`src/rtl/trig_readout_scheduler.sv`:
```
`default_nettype none
// ============================================================================
// trig_readout_scheduler: pops TTC trigger words, issues one readout command
// per word, waits for completion (with timeout) and holds off before re-arming.
// Revision: 1.0
// ============================================================================
module trig_readout_scheduler #(
  parameter logic [23:0] TIMEOUT_CYCLES = 24'd4000000,
  parameter logic [7:0]  HOLDOFF_CYCLES = 8'd4
) (
  input  logic         clk,
  input  logic         reset,
  input  logic         enable,
  input  logic         clear_errors,
  input  logic         trig_valid,
  input  logic [127:0] trig_data,
  output logic         trig_ready,
  output logic         cmd_valid,
  input  logic         cmd_ready,
  output logic [1:0]   cmd_type,
  output logic [23:0]  cmd_trig_num,
  output logic [23:0]  cmd_event_cnt,
  output logic [4:0]   cmd_trig_type,
  output logic [43:0]  cmd_timestamp,
  input  logic         readout_done,
  output logic         acq_ready,
  output logic [2:0]   state,
  output logic [31:0]  readouts_done_cnt,
  output logic [15:0]  timeout_cnt,
  output logic         error_timeout,
  output logic         error_seq,
  output logic         error_spurious
);

  typedef enum logic [2:0] {
    S_IDLE      = 3'd0,
    S_ISSUE     = 3'd1,
    S_WAIT_DONE = 3'd2,
    S_HOLDOFF   = 3'd3,
    S_TIMEOUT   = 3'd4
  } state_t;

  state_t      r_state;
  state_t      w_next;
  logic [23:0] r_wait_cnt;
  logic [7:0]  r_hold_cnt;
  logic [1:0]  r_cmd_type;
  logic [23:0] r_trig_num;
  logic [23:0] r_event_cnt;
  logic [4:0]  r_trig_type;
  logic [43:0] r_timestamp;
  logic [31:0] r_done_cnt;
  logic [15:0] r_timeout_cnt;
  logic        r_err_timeout;
  logic        r_err_seq;
  logic        r_err_spurious;
  logic        r_seq_armed;
  logic [23:0] r_prev_num;

  logic w_trig_ready;
  logic w_pop;
  logic w_handshake;
  logic w_done_ok;
  logic w_expire;
  logic w_hold_end;
  logic w_seq_bad;
  logic w_unused_bits;

  // Gated by reset so no word is popped (and lost) while the block is held in reset.
  assign w_trig_ready = (r_state == S_IDLE) & enable & ~reset;
  assign w_pop        = w_trig_ready & trig_valid;
  assign w_handshake  = (r_state == S_ISSUE) & cmd_ready;
  assign w_done_ok    = (r_state == S_WAIT_DONE) & readout_done;
  assign w_expire     = (r_state == S_WAIT_DONE) & ~readout_done &
                        (r_wait_cnt == TIMEOUT_CYCLES - 24'd1);
  assign w_hold_end   = (r_state == S_HOLDOFF) & (r_hold_cnt == HOLDOFF_CYCLES - 8'd1);
  assign w_seq_bad    = r_seq_armed & (trig_data[67:44] != r_prev_num + 24'd1);
  assign w_unused_bits = ^{trig_data[127:103], trig_data[101:98]};

  always_comb begin
    w_next = r_state;
    case (r_state)
      S_IDLE:      if (w_pop) w_next = S_ISSUE;
      S_ISSUE:     if (cmd_ready) w_next = S_WAIT_DONE;
      S_WAIT_DONE: begin
        if (readout_done)  w_next = (HOLDOFF_CYCLES == 8'd0) ? S_IDLE : S_HOLDOFF;
        else if (w_expire) w_next = S_TIMEOUT;
      end
      S_HOLDOFF:   if (w_hold_end) w_next = S_IDLE;
      S_TIMEOUT:   if (clear_errors) w_next = S_IDLE;
      default:     w_next = S_IDLE;
    endcase
  end

  always_ff @(posedge clk) begin
    if (reset) r_state <= S_IDLE;
    else       r_state <= w_next;
  end

  always_ff @(posedge clk) begin
    if (reset) begin
      r_wait_cnt     <= '0;
      r_hold_cnt     <= '0;
      r_cmd_type     <= '0;
      r_trig_num     <= '0;
      r_event_cnt    <= '0;
      r_trig_type    <= '0;
      r_timestamp    <= '0;
      r_done_cnt     <= '0;
      r_timeout_cnt  <= '0;
      r_err_timeout  <= 1'b0;
      r_err_seq      <= 1'b0;
      r_err_spurious <= 1'b0;
      r_seq_armed    <= 1'b0;
      r_prev_num     <= '0;
    end else begin
      if (w_handshake)                    r_wait_cnt <= '0;
      else if (r_state == S_WAIT_DONE)    r_wait_cnt <= r_wait_cnt + 24'd1;

      if (w_done_ok)                      r_hold_cnt <= '0;
      else if (r_state == S_HOLDOFF)      r_hold_cnt <= r_hold_cnt + 8'd1;

      if (w_pop) begin
        r_cmd_type  <= trig_data[97] ? 2'd1 : (trig_data[102] ? 2'd2 : 2'd0);
        r_trig_num  <= trig_data[67:44];
        r_event_cnt <= trig_data[91:68];
        r_trig_type <= trig_data[96:92];
        r_timestamp <= trig_data[43:0];
        r_prev_num  <= trig_data[67:44];
      end

      if (w_done_ok) r_done_cnt <= r_done_cnt + 32'd1;
      if (w_expire && r_timeout_cnt != 16'hFFFF) r_timeout_cnt <= r_timeout_cnt + 16'd1;

      r_err_timeout <= (w_next == S_TIMEOUT);

      // A word popped on the clear cycle becomes the new sequence reference.
      if (clear_errors) begin
        r_err_seq      <= 1'b0;
        r_err_spurious <= 1'b0;
        r_seq_armed    <= w_pop;
      end else begin
        if (w_pop) begin
          r_seq_armed <= 1'b1;
          if (w_seq_bad) r_err_seq <= 1'b1;
        end
        if (readout_done && r_state != S_WAIT_DONE) r_err_spurious <= 1'b1;
      end
    end
  end

  assign trig_ready        = w_trig_ready;
  assign cmd_valid         = (r_state == S_ISSUE);
  assign cmd_type          = r_cmd_type;
  assign cmd_trig_num      = r_trig_num;
  assign cmd_event_cnt     = r_event_cnt;
  assign cmd_trig_type     = r_trig_type;
  assign cmd_timestamp     = r_timestamp;
  assign acq_ready         = (r_state == S_IDLE) & enable & ~r_err_timeout & ~reset;
  assign state             = r_state;
  assign readouts_done_cnt = r_done_cnt;
  assign timeout_cnt       = r_timeout_cnt;
  assign error_timeout     = r_err_timeout;
  assign error_seq         = r_err_seq;
  assign error_spurious    = r_err_spurious;

endmodule
`default_nettype wire
```
`config.mk`:
```
export PLATFORM = ihp-sg13g2
export DESIGN_NAME = trig_readout_scheduler
export DESIGN_NICKNAME = d
export VERILOG_FILES = /design/src/rtl/trig_readout_scheduler.sv
export SDC_FILE = /design/constraint.sdc
export NUM_CORES = 1
export LEC_CHECK = 0
export ABC_AREA = 0
export BUFFER_PORTS_ARGS = -buffer_cell sg13g2_buf_4
export CAP_MARGIN = 40
export CORE_MARGIN = 24
export CORE_UTILIZATION = 48
export DETAILED_ROUTE_END_ITERATION = 8
export GPL_ROUTABILITY_DRIVEN = 0
export PLACE_DENSITY = 0.76
export SLEW_MARGIN = 20
export SYNTH_ARGS = -nofsm -noshare
export SYNTH_HDL_FRONTEND = slang
export SYNTH_SLANG_ARGS = --single-unit
```
`constraint.sdc`:
```
create_clock -name clk -period 2.6 [get_ports clk]
set_input_delay 0.39 -clock clk [delete_from_list [all_inputs] [get_ports clk]]
set_output_delay 0.39 -clock clk [all_outputs]
set_load 0.01 [all_outputs]
```
==> metrics.md, run 1 <==
| Metric | Value |
|---|---|
| GRT Metal4 Usage | 0.0799% |
| Chip height | 233 um |
| Final Max Tran Viols | 0 |
| Worst Skew | 6.07 ps |
| Die Area | 54,500 sq um |
| Final setup violating endpoints | 0 |
| WP data arrival | 2160 ps |
| Metal3 usage | 14.6% |
| Setup TNS | 0 ps |
| Metal2 WL | 20,000 um |
| Via count | 7,794 |
| Most common cell after layout, fill and taps aside | buf_4 |
| DRT Wirelength | 37,800 um |
| Max-fanout violation count | 1 |
| Core footprint | 33,600 sq um |
| Final worst-path cycle share | 73.4% |
| Nets@finish | 1,621 |
| Wire length on Metal3 | 16,800 um |
| Post-DRT Antenna Nets | 0 |
| Final Hold Fails | 0 |
| H-tree Lvls | 5 |
| Metal4 routed WL | 917 um |
| DP Area | 21,600 sq um |
| Worst-path fanout max | 8 |
| Clock transition at path regs | 30 ps |
| Metal2 usage | 23.0% |
| Clock latency on the worst-skew pair | 370 ps |
| Commonest non-fill, non-tap cells in the layout | buf_4 (261), nand2_1 (239), dfrbpq_1 (185), tiehi (185), a21oi_1 (113) |
| Worst hold path type | in -> reg |
| Worst Tran Pin Value | 358 ps |
| TritonCTS clock tree | built |
| Syn. warnings | 1 |
| Initial DRT Pass Iterations | 4 |
| Crit Path Class | reg -> reg |
| Row Count | 48 |
| Initial core utilization | 49.1% |
| Start of the worst register-to-register path | state[1] |
| Worst setup endpoint | timeout_cnt[10] |
| Failing checks | max-fanout violations |
| Post-CTS setup buffer count | 0 |
| Clock buffer depth | 3 |
| Power density cells | 305 nW/um^2 |
| GRT Util Overall | 9.20% |
| # placed instances | 1,435 |
| Hold_buf cts | 0 |
| WP data required | 2850 ps |
| Clk sink count | 185 |
| Number of port buffers | 261 |
| Cts bufs inserted | 49 |
| Mapped Cells | 988 |
| Mapped Avg Cell Area | 16.7 sq um |
| Main synth FF type | dfrbpq_1 |
| VDD IR-drop max | 0.0117 V |
| Hold path cells | 2 |
| Vias per cell | 5.23 |
| Tmin final | 1910 ps |
| Largest net degree at the start of global routing | 17 |
| R2R depth | 8 |
| Max Cap Viol | 0 |
| Synth cell types | 35 |
| HPWL Detailed | 30,700 um |
| Critical R2R Capture | timeout_cnt[10] |
| Io pins | 291 |
| DRC violations left | 0 |
| Synth area leader | dfrbpq_1 |
| ANT cells | 0 |
| Chip Width | 233 um |
| Final WS setup | 690 ps |
| Fmax | 0.524 GHz |
| Overflow after GRT | 0 |
| Tap Cells | 0 |
| First-pass GRT wire length | 57,700 um |
| Number of synthesized register bits | 185 |
| Flop2flop setup slack | 690 ps |
| Initial antenna violation count | 0 |
| Worst Setup SP | state[1] |
| CTS Root Cell | buf_8 |
| Worst Setup Start Kind | register |
| Cell Count, Final, Fillers Out | 1,491 |
| Number of global-route vias before repair | 8,201 |
| Share of post-route cells with drive strength above 1 | 21.5% |
| CP endpoint kind | register |
| Status | finished with violations |
| Register area share after synthesis | 54.9% |
| Drt wl/cell | 25.3 um |
| Area contributors post-synth | dfrbpq_1 (55%), nand2_1 (11%), a21oi_1 (6.2%) |
| Leakage | 819 nW |
| Max-slew headroom | 85.7% |
| P&R area growth vs syn | 40.2% |
| Cts repair resizes | 0 |
| Unrepaired setup endpoints after global routing | false |
| Final Cell Area | 23,200 sq um |
| Share of the synthesized area in the top cell type | 54.9% |
| DR iter-0 viols | 430 |
| Mapped cell area | 16,500 sq um |
| Placement Setup Slack | 728 ps |
| Busiest grt layer | Metal2 |
| Core Util, Final | 68.9% |
==> per-layer routing <==
| layer | share of wire [%] | vias up |
|---|---|---|
| Metal1 | - | 4224 |
| Metal4 | 2.4 | 3 |
| Metal5 | 0.095 | - |
| Metal3 | 44 | 134 |
| Metal2 | 53 | 3433 |
==> kinds of logic after synthesis <==
group / Yosys count / share of synthesized area, %
compound gates: 128 / 7.24
xor+xnor: 97 / 8.53
buf+inv: 84 / 3.71
flops: 185 / 54.9
mux: 6 / 0.659
other cells: 1 / 0.0440
simple gates: 487 / 24.9
==> per-stage QoR <==
stage	hold WS, ps	total power [mW]
after floorplan	287	4.14
after detailed placement	279	4.35
after CTS	150	7.09
final	182	7.05
after global placement	276	4.34
after global routing	149	7.26
==> flip-flops by register name, indices dropped and copies added (netlist names) <==
signal and flops:
readouts_done_cnt 32, cmd_type 2, cmd_timestamp 44, cmd_event_cnt 24, state 3, timeout_cnt 16, r_prev_num 24, cmd_trig_type 5
r_wait_cnt 24, error_spurious 1, error_seq 1, r_seq_armed 1, r_hold_cnt 8
==> layout make-up <==
type	count	area (sq um)
Fill cell	1584	10500
Sequential cell	185	9060
Multi-Input combinational cell	718	6830
Timing Repair Buffer	326	4260
Clock buffer	49	1500
Tie cell	185	1340
Inverter	21	116
Clock inverter	7	38.1
==> cell usage after synthesis (2+ instances only) <==
cell type and count:
a21o_1 3, a21oi_1 113, a221oi_1 4, and2_1 16, and3_1 9, and4_1 18
buf_1 55, buf_2 5, buf_4 2, dfrbpq_1 185, inv_1 20, mux2_1 6
nand2_1 239, nand2b_1 9, nand3_1 30, nand3b_1 4, nand4_1 23, nor2_1 91
nor2_2 2, nor2b_1 12, nor3_1 7, nor3_2 2, nor4_1 11, nor4_2 3
o21ai_1 7, or2_1 5, or4_1 4, xnor2_1 39, xor2_1 58
==> worst min-delay path by stage <==
stage	startpoint	to	slack [ps]
after global placement	error_spurious	error_spurious	280
after floorplan	error_spurious	error_spurious	290
after detailed placement	error_spurious	error_spurious	280
after CTS	trig_data[37]	cmd_timestamp[37]	150
final	reset	cmd_timestamp[25]	180
after global routing	trig_data[37]	cmd_timestamp[37]	150
==> worst max-delay path, stage by stage, from the launching register on <==
cell and delay [ps]:
dfrbpq_1 270, inv_2 110, nor4_2 230, nand3_1 290
nor3_2 290, buf_1 230, nand4_1 180, xor2_1 130
nor2_1 60
==> power by group <==
group	switching, mW	internal, mW	total (mW)
registers	0.0275	3.92	3.95
clock network	0.903	1.83	2.74
logic	0.185	0.182	0.367
total	1.12	5.94	7.05
Power figures use the tool's default switching activity.
==> run 2, diff against run 1 <==
--- a/config.mk
+++ b/config.mk
@@ -5,7 +5,7 @@
 export SDC_FILE = /design/constraint.sdc
 export NUM_CORES = 1
 export LEC_CHECK = 0
-export ABC_AREA = 0
+export ABC_AREA = 1
 export BUFFER_PORTS_ARGS = -buffer_cell sg13g2_buf_4
 export CAP_MARGIN = 40
 export CORE_MARGIN = 24
==> constraint.sdc (replaced) <==
create_clock -name clk -period 1.9 [get_ports clk]
set_input_delay 0.285 -clock clk [delete_from_list [all_inputs] [get_ports clk]]
set_output_delay 0.285 -clock clk [all_outputs]
set_load 0.01 [all_outputs]
==> run 2 against run 1 <==
Compared with the run above:
- the run ends with max-fanout violations, negative setup slack unresolved
- global-route usage increased by 0.57 points
- sequential share of layout area decreased by 2.9 points
- synthesized cell count grew 8.9%
- final cell count increased by 18%
- fmax is 13% lower
- first-iteration DRC count rose by 13%
- clock skew is 1.4 ps higher
- synthesized area barely moved
- count of clock-buffer cells in the layout grew 1
- combinational power rose by 78%
- worst setup slack got worse by 980 ps
- register-to-register slack lost 980 ps
==> metrics.md, run 2 <==
| Metric | Value |
|---|---|
| CP endpoint kind | register (unchanged) |
| Number of synthesized register bits | 185 (unchanged) |
| Mapped Avg Cell Area | 15.3 sq um (was 16.7 sq um) |
| DP Area | 22,600 sq um (was 21,600 sq um) |
| Hold path cells | 2 (unchanged) |
| Count leader, synth | dfrbpq_1 (was nand2_1) |
| Cts bufs inserted | 49 (unchanged) |
| Worst Skew | 7.48 ps (was 6.07 ps) |
| Final setup violating endpoints | 20 (was 0) |
| Initial core utilization | 49.1% (about the same) |
| Max reg flops | 44 (unchanged) |
| Metal4 routed WL | 1600 um (was 917 um) |
| Number of global-route vias before repair | 9,097 (was 8,201) |
| # fillers | 1,540 (was 1,584) |
| Total power draw | 9.87 mW (was 7.05 mW) |
| Max-slew headroom | 89.7% (was 85.7%) |
| Final WS setup | -289 ps (was 690 ps) |
| Register area share after synthesis | 54.9% (about the same) |
| H-tree Lvls | 5 (unchanged) |
| ANT cells | 0 (unchanged) |
| Worst Hold Endpoint | cmd_type[1] (was cmd_timestamp[25]) |
| Post-DRT Antenna Nets | 0 (unchanged) |
| DRT Wirelength | 41,400 um (was 37,800 um) |
| Busiest grt layer | Metal2 (unchanged) |
| Initial DRT Pass Iterations | 5 (was 4) |
| Tap Cells | 0 (unchanged) |
| Syn. warnings | 1 (unchanged) |
| Worst hold path type | in -> reg (unchanged) |
| Drt wl/cell | 23.5 um (was 25.3 um) |
| R2R depth | 21 (was 8) |
| WP data required | 2150 ps (was 2850 ps) |
| Crit Path Class | reg -> reg (unchanged) |
| Core footprint | 33,600 sq um (unchanged) |
| Worst-path fanout max | 3 (was 8) |
| Core Util, Final | 74.4% (was 68.9%) |
| Vias per cell | 5.11 (was 5.23) |
| Setup TNS | -2780 ps (was 0 ps) |
| Critical R2R Capture | readouts_done_cnt[28] (was timeout_cnt[10]) |
| Worst Setup Start Kind | register (unchanged) |
| Mapped Cells | 1,076 (was 988) |
| Mapped cell area | 16,500 sq um (about the same) |
| WP data arrival | 2440 ps (was 2160 ps) |
| Final Max Tran Viols | 0 (unchanged) |
| Largest net degree at the start of global routing | 17 (unchanged) |
| Metal3 usage | 14.3% (was 14.6%) |
| TritonCTS clock tree | built (unchanged) |
| Final Cell Area | 25,000 sq um (was 23,200 sq um) |
| Synth area leader | dfrbpq_1 (unchanged) |
| Min-delay src | reset (unchanged) |
| Final Hold Fails | 0 (unchanged) |
| P&R area growth vs syn | 51.5% (was 40.2%) |
| Initial antenna violation count | 0 (unchanged) |
| Nets@finish | 1,893 (was 1,621) |
| Most common cell after layout, fill and taps aside | buf_4 (unchanged) |
| Unrepaired setup endpoints after global routing | true (was false) |
| First-pass GRT wire length | 61,700 um (was 57,700 um) |
| Clock buffer depth | 3 (unchanged) |
| Clock transition at path regs | 30 ps (about the same) |
| CTS Root Cell | buf_8 (unchanged) |
| Metal2 WL | 23,200 um (was 20,000 um) |
| Flop2flop setup slack | -290 ps (was 690 ps) |
| Worst Setup SP | state[1] (unchanged) |
| Die Area | 54,500 sq um (about the same) |
| Chip Width | 233 um (about the same) |
| Power density cells | 395 nW/um^2 (was 305 nW/um^2) |
| VDD IR-drop max | 0.00625 V (was 0.0117 V) |
| Final worst-path cycle share | 115% (was 73.4%) |
| GRT Metal4 Usage | 0.503% (was 0.0799%) |
| Max-fanout violation count | 1 (unchanged) |
| Wire length on Metal3 | 16,600 um (was 16,800 um) |
| Multi-input gate area | 6330 sq um (was 6830 sq um) |
| Main synth FF type | dfrbpq_1 (unchanged) |
| Worst Tran Pin Value | 259 ps (was 358 ps) |
| Area contributors post-synth | dfrbpq_1 (55%), a21oi_1 (6.2%), inv_1 (5.8%) (was dfrbpq_1 (55%), nand2_1 (11%), a21oi_1 (6.2%)) |
| Failing checks | max-fanout violations, negative setup slack (was max-fanout violations) |
| Clk sink count | 185 (unchanged) |
| Share of post-route cells with drive strength above 1 | 26.4% (was 21.5%) |
| Tmin final | 2190 ps (was 1910 ps) |
| Chip height | 233 um (about the same) |
| DR iter-0 viols | 487 (was 430) |
| Share of the synthesized area in the top cell type | 54.9% (about the same) |
| Fmax | 0.457 GHz (was 0.524 GHz) |
| GRT Util Overall | 9.77% (was 9.20%) |
| Placement Setup Slack | -184 ps (was 728 ps) |
| Commonest non-fill, non-tap cells in the layout | buf_4 (263), buf_1 (203), tiehi (185) (was buf_4 (261), nand2_1 (239), dfrbpq_1 (185), tiehi (185), a21oi_1 (113)) |
| Overflow after GRT | 0 (unchanged) |
| HPWL Detailed | 33,100 um (was 30,700 um) |
| Metal2 usage | 25.6% (was 23.0%) |
| Clock latency on the worst-skew pair | 370 ps (about the same) |
| Hold_buf cts | 0 (unchanged) |
| Status | finished with violations (unchanged) |
| Io pins | 291 (unchanged) |
| Max Cap Viol | 0 (unchanged) |
| Synth cell types | 35 (unchanged) |
| Start of the worst register-to-register path | state[1] (unchanged) |
| Via count | 9,012 (was 7,794) |
| Register area | 9070 sq um (was 9060 sq um) |
| Top cells by count, synth | dfrbpq_1 (185), inv_1 (176), a21oi_1 (113) (was nand2_1 (239), dfrbpq_1 (185), a21oi_1 (113)) |
| Row Count | 48 (unchanged) |
| DRC violations left | 0 (unchanged) |
| Number of port buffers | 261 (unchanged) |
| Leakage | 724 nW (was 819 nW) |
-- run 2: worst max-delay path by stage --
stage | to
floorplan | error_seq
global placement | error_seq
detailed placement | error_seq
CTS | error_seq
global route | readouts_done_cnt[28]
finish | readouts_done_cnt[28]
-- run 2: final cells by class --
| type | instances | area share (%) |
|---|---|---|
| Sequential cell | 185 | 36.3 |
| Multi-Input combinational cell | 662 | 25.3 |
| Timing Repair Buffer | 493 | 22.6 |
| Clock buffer | 50 | 6.05 |
| Tie cell | 185 | 5.37 |
| Inverter | 182 | 4.25 |
| Clock inverter | 7 | 0.152 |
-- run 2: power by group --
| group | total, mW | internal, mW | switching, mW |
|---|---|---|---|
| logic | 0.654 | 0.319 | 0.334 |
| clock network | 3.74 | 2.51 | 1.23 |
| registers | 5.48 | 5.43 | 0.0496 |
-- run 2: logic make-up (layout without fill, tap and decap cells) --
family | after synthesis | count (layout) | synth area share (%)
AO/OA/AOI/OAI | 224 | 224 | 12.5
AND/OR/NAND/NOR | 420 | 420 | 22.6
buffers and inverters | 228 | 732 | 8.37
flip-flops | 185 | 185 | 54.9
XOR/XNOR | 18 | 18 | 1.58
other | 1 | 185 | 0.0440
-- run 2: repair_timing --
action                                  in CTS  in global routing
resized for setup                           19                 74
pin swaps                                   14                 27
endpoints found under the setup margin      16                 33
setup buffers                               49                 51
-- run 2: per-stage QoR --
stage / hold WS, ps / std cells
floorplan: 281 / 1260
global placement: 276 / 1658
detailed placement: 280 / 1658
CTS: 66.6 / 1764
global route: 65.5 / 1764
finish: 87.0 / 1764
-- run 2: worst max-delay path, cell delays in order (launching register included) --
cell and delay [ps]:
dfrbpq_2 200, inv_4 30, nor3_2 130, nand2_2 130, buf_8 110, inv_4 30
nand2_2 50, nor2_2 70, nand4_1 120, nor4_2 220, nand2_2 90, nor2b_2 70
nand2_2 60, nor2_2 80, nand2_2 80, nor4_2 190, nand2_2 90, nor2_2 80
nand2_2 70, inv_4 40, o21ai_1 70, a21oi_2 70
-- run 2: routing by layer --
metal | up-vias | share of wire (%)
Metal5 | - | 0
Metal4 | 0 | 3.9
Metal3 | 215 | 40
Metal2 | 3963 | 56
Metal1 | 4834 | -
==> run 3, diff against run 2 <==
--- a/config.mk
+++ b/config.mk
@@ -5,11 +5,11 @@
 export SDC_FILE = /design/constraint.sdc
 export NUM_CORES = 1
 export LEC_CHECK = 0
-export ABC_AREA = 1
 export BUFFER_PORTS_ARGS = -buffer_cell sg13g2_buf_4
 export CAP_MARGIN = 40
 export CORE_MARGIN = 24
 export CORE_UTILIZATION = 48
+export CTS_CLUSTER_DIAMETER = 50
 export DETAILED_ROUTE_END_ITERATION = 8
 export GPL_ROUTABILITY_DRIVEN = 0
 export PLACE_DENSITY = 0.76
==> run 3 against run 2 <==
Compared with the run above:
- clock power hardly changed
- critical endpoint is now error_seq
- sequential cell count stayed put
- hold slack worse by 25 ps
- the run ends with max-fanout violations unresolved
- critical path type unchanged
- clock skew hardly changed
- largest cell class unchanged
- via count is 12% lower
- sequential share of layout area is 2.5 points higher
- utilization is 4.9 points lower
==> metrics.md, run 3 (synthesis results as in run 1) <==
| Metric | Value |
|---|---|
| Via count | 7,902 (was 9,012) |
| Most common cell after layout, fill and taps aside | buf_4 (unchanged) |
| Failing checks | max-fanout violations (was max-fanout violations, negative setup slack) |
| Power density cells | 413 nW/um^2 (was 395 nW/um^2) |
| Commonest non-fill, non-tap cells in the layout | buf_4 (263), nand2_1 (239), dfrbpq_1 (185), tiehi (185), a21oi_1 (113) (was buf_4 (263), buf_1 (203), tiehi (185)) |
| Chip height | 233 um (about the same) |
| # placed instances | 1,450 (was 1,658) |
| Final Max Tran Viols | 0 (unchanged) |
| Setup TNS | 0 ps (was -2780 ps) |
| Post-DRT Antenna Nets | 0 (unchanged) |
| Initial antenna violation count | 0 (unchanged) |
| Tmin final | 1690 ps (was 2190 ps) |
| Post-CTS setup buffer count | 0 (was 49) |
| CP endpoint kind | register (unchanged) |
| Share of post-route cells with drive strength above 1 | 21.9% (was 26.4%) |
| Cts bufs inserted | 49 (unchanged) |
| Initial DRT Pass Iterations | 4 (was 5) |
| Status | finished with violations (unchanged) |
| Max Cap Viol | 0 (unchanged) |
| Io pins | 291 (unchanged) |
| Min-delay src | reset (unchanged) |
| Row Count | 48 (unchanged) |
| Cts repair resizes | 0 (was 19) |
| Final Hold Fails | 0 (unchanged) |
| Max reg flops | 44 (unchanged) |
| Worst Setup SP | r_prev_num[3] (was state[1]) |
| TritonCTS clock tree | built (unchanged) |
| Cell Count, Final, Fillers Out | 1,506 (was 1,764) |
| Crit Path Class | reg -> reg (unchanged) |
| Clock buffer depth | 3 (unchanged) |
| ANT cells | 0 (unchanged) |
| Worst Skew | 7.18 ps (was 7.48 ps) |
| Initial core utilization | 49.1% (about the same) |
| Drt wl/cell | 25.6 um (was 23.5 um) |
| Number of port buffers | 261 (unchanged) |
| Worst Hold Endpoint | state[2] (was cmd_type[1]) |
| Largest net degree at the start of global routing | 17 (unchanged) |
| P&R area growth vs syn | 41.5% (was 51.5%) |
| GRT Util Overall | 9.41% (was 9.77%) |
| DRT Wirelength | 38,600 um (was 41,400 um) |
| Fmax | 0.592 GHz (was 0.457 GHz) |
| Hold_buf cts | 0 (unchanged) |
| CTS Root Cell | buf_8 (unchanged) |
| Core footprint | 33,600 sq um (unchanged) |
| Nets@finish | 1,636 (was 1,893) |
| Worst Tran Pin Value | 335 ps (was 259 ps) |
| DR iter-0 viols | 406 (was 487) |
| Max-slew headroom | 86.6% (was 89.7%) |
| Number of global-route vias before repair | 8,271 (was 9,097) |
| Start of the worst register-to-register path | r_prev_num[3] (was state[1]) |
| Worst-path fanout max | 7 (was 3) |
| Chip Width | 233 um (about the same) |
| First-pass GRT wire length | 58,800 um (was 61,700 um) |
| Clk sink count | 185 (unchanged) |
| Overflow after GRT | 0 (unchanged) |
| Clock latency on the worst-skew pair | 380 ps (was 370 ps) |
| Unrepaired setup endpoints after global routing | false (was true) |
| Critical R2R Capture | error_seq (was readouts_done_cnt[28]) |
| Max-fanout violation count | 1 (unchanged) |
| R2R depth | 7 (was 21) |
| Die Area | 54,500 sq um (about the same) |
| HPWL Detailed | 31,400 um (was 33,100 um) |
| Final worst-path cycle share | 88.9% (was 115%) |
| # fillers | 1,639 (was 1,540) |
| Final setup violating endpoints | 0 (was 20) |
| Tap Cells | 0 (unchanged) |
| Worst Setup Start Kind | register (unchanged) |
| Hold path cells | 2 (unchanged) |
| WP data required | 2140 ps (was 2150 ps) |
| Flop2flop setup slack | 210 ps (was -290 ps) |
| WP data arrival | 1930 ps (was 2440 ps) |
| Clock transition at path regs | 30 ps (about the same) |
| Worst hold path type | in -> reg (unchanged) |
| Vias per cell | 5.25 (was 5.11) |
| VDD IR-drop max | 0.00798 V (was 0.00625 V) |
| Leakage | 802 nW (was 724 nW) |
| H-tree Lvls | 5 (unchanged) |
| DRC violations left | 0 (unchanged) |
[run 3: area by class of cell]
type / count / area, sq um / area share (%)
sequential: 185 / 9060 / 38.8
clock inverter: 7 / 38.1 / 0.163
clock buffer: 49 / 1500 / 6.44
multi-input combinational: 718 / 6830 / 29.2
timing repair buffer: 341 / 4470 / 19.1
inverter: 21 / 116 / 0.497
tie: 185 / 1340 / 5.75
[run 3: how the worst max path moves through the flow]
stage | slack [ps] | cells past startpoint | endpoint
finish | 210 | 7 | error_seq
global route | 30 | 7 | error_seq
CTS | 160 | 7 | error_seq
detailed placement | 160 | 7 | error_seq
global placement | 240 | 8 | readouts_done_cnt[31]
floorplan | 360 | 10 | readouts_done_cnt[31]
[run 3: through the flow]
stage | total power, mW | cell area, sq um | util [%] | setup WS [ps] | hold WS (ps)
4_1_cts | 9.71 | 23400 | 69.5 | 162 | 42.1
2_1_floorplan | 5.66 | 17800 | - | 359 | 287
3_3_place_gp | 5.96 | 21800 | 64.9 | 242 | 277
6_report | 9.65 | 23400 | 69.5 | 210 | 62.1
5_1_grt | 9.93 | 23400 | 69.5 | 28.0 | 28.6
3_5_place_dp | 5.97 | 21800 | 64.9 | 159 | 282
[run 3: metal layers]
metal	GRT usage [%]	part of all wire [%]	up-vias	wire length, um
Metal5	0	0	-	0
Metal4	0.280	2.3	0	890
Metal3	14.9	45	126	17200
Metal2	23.3	53	3514	20500
Metal1	-	-	4262	-
[run 3: power breakdown]
group | switching (mW) | internal (mW) | total [mW]
Sequential | 0.0335 | 5.37 | 5.40
Combinational | 0.265 | 0.261 | 0.526
Clock | 1.22 | 2.51 | 3.73
[run 3: worst max-delay path: stages, from the launching register on]
cell and delay [ps]:
dfrbpq_1 240, and4_1 280, nand4_1 260, nor3_1 180, mux2_1 150, nand4_1 100
nor4_1 240, a21oi_1 110
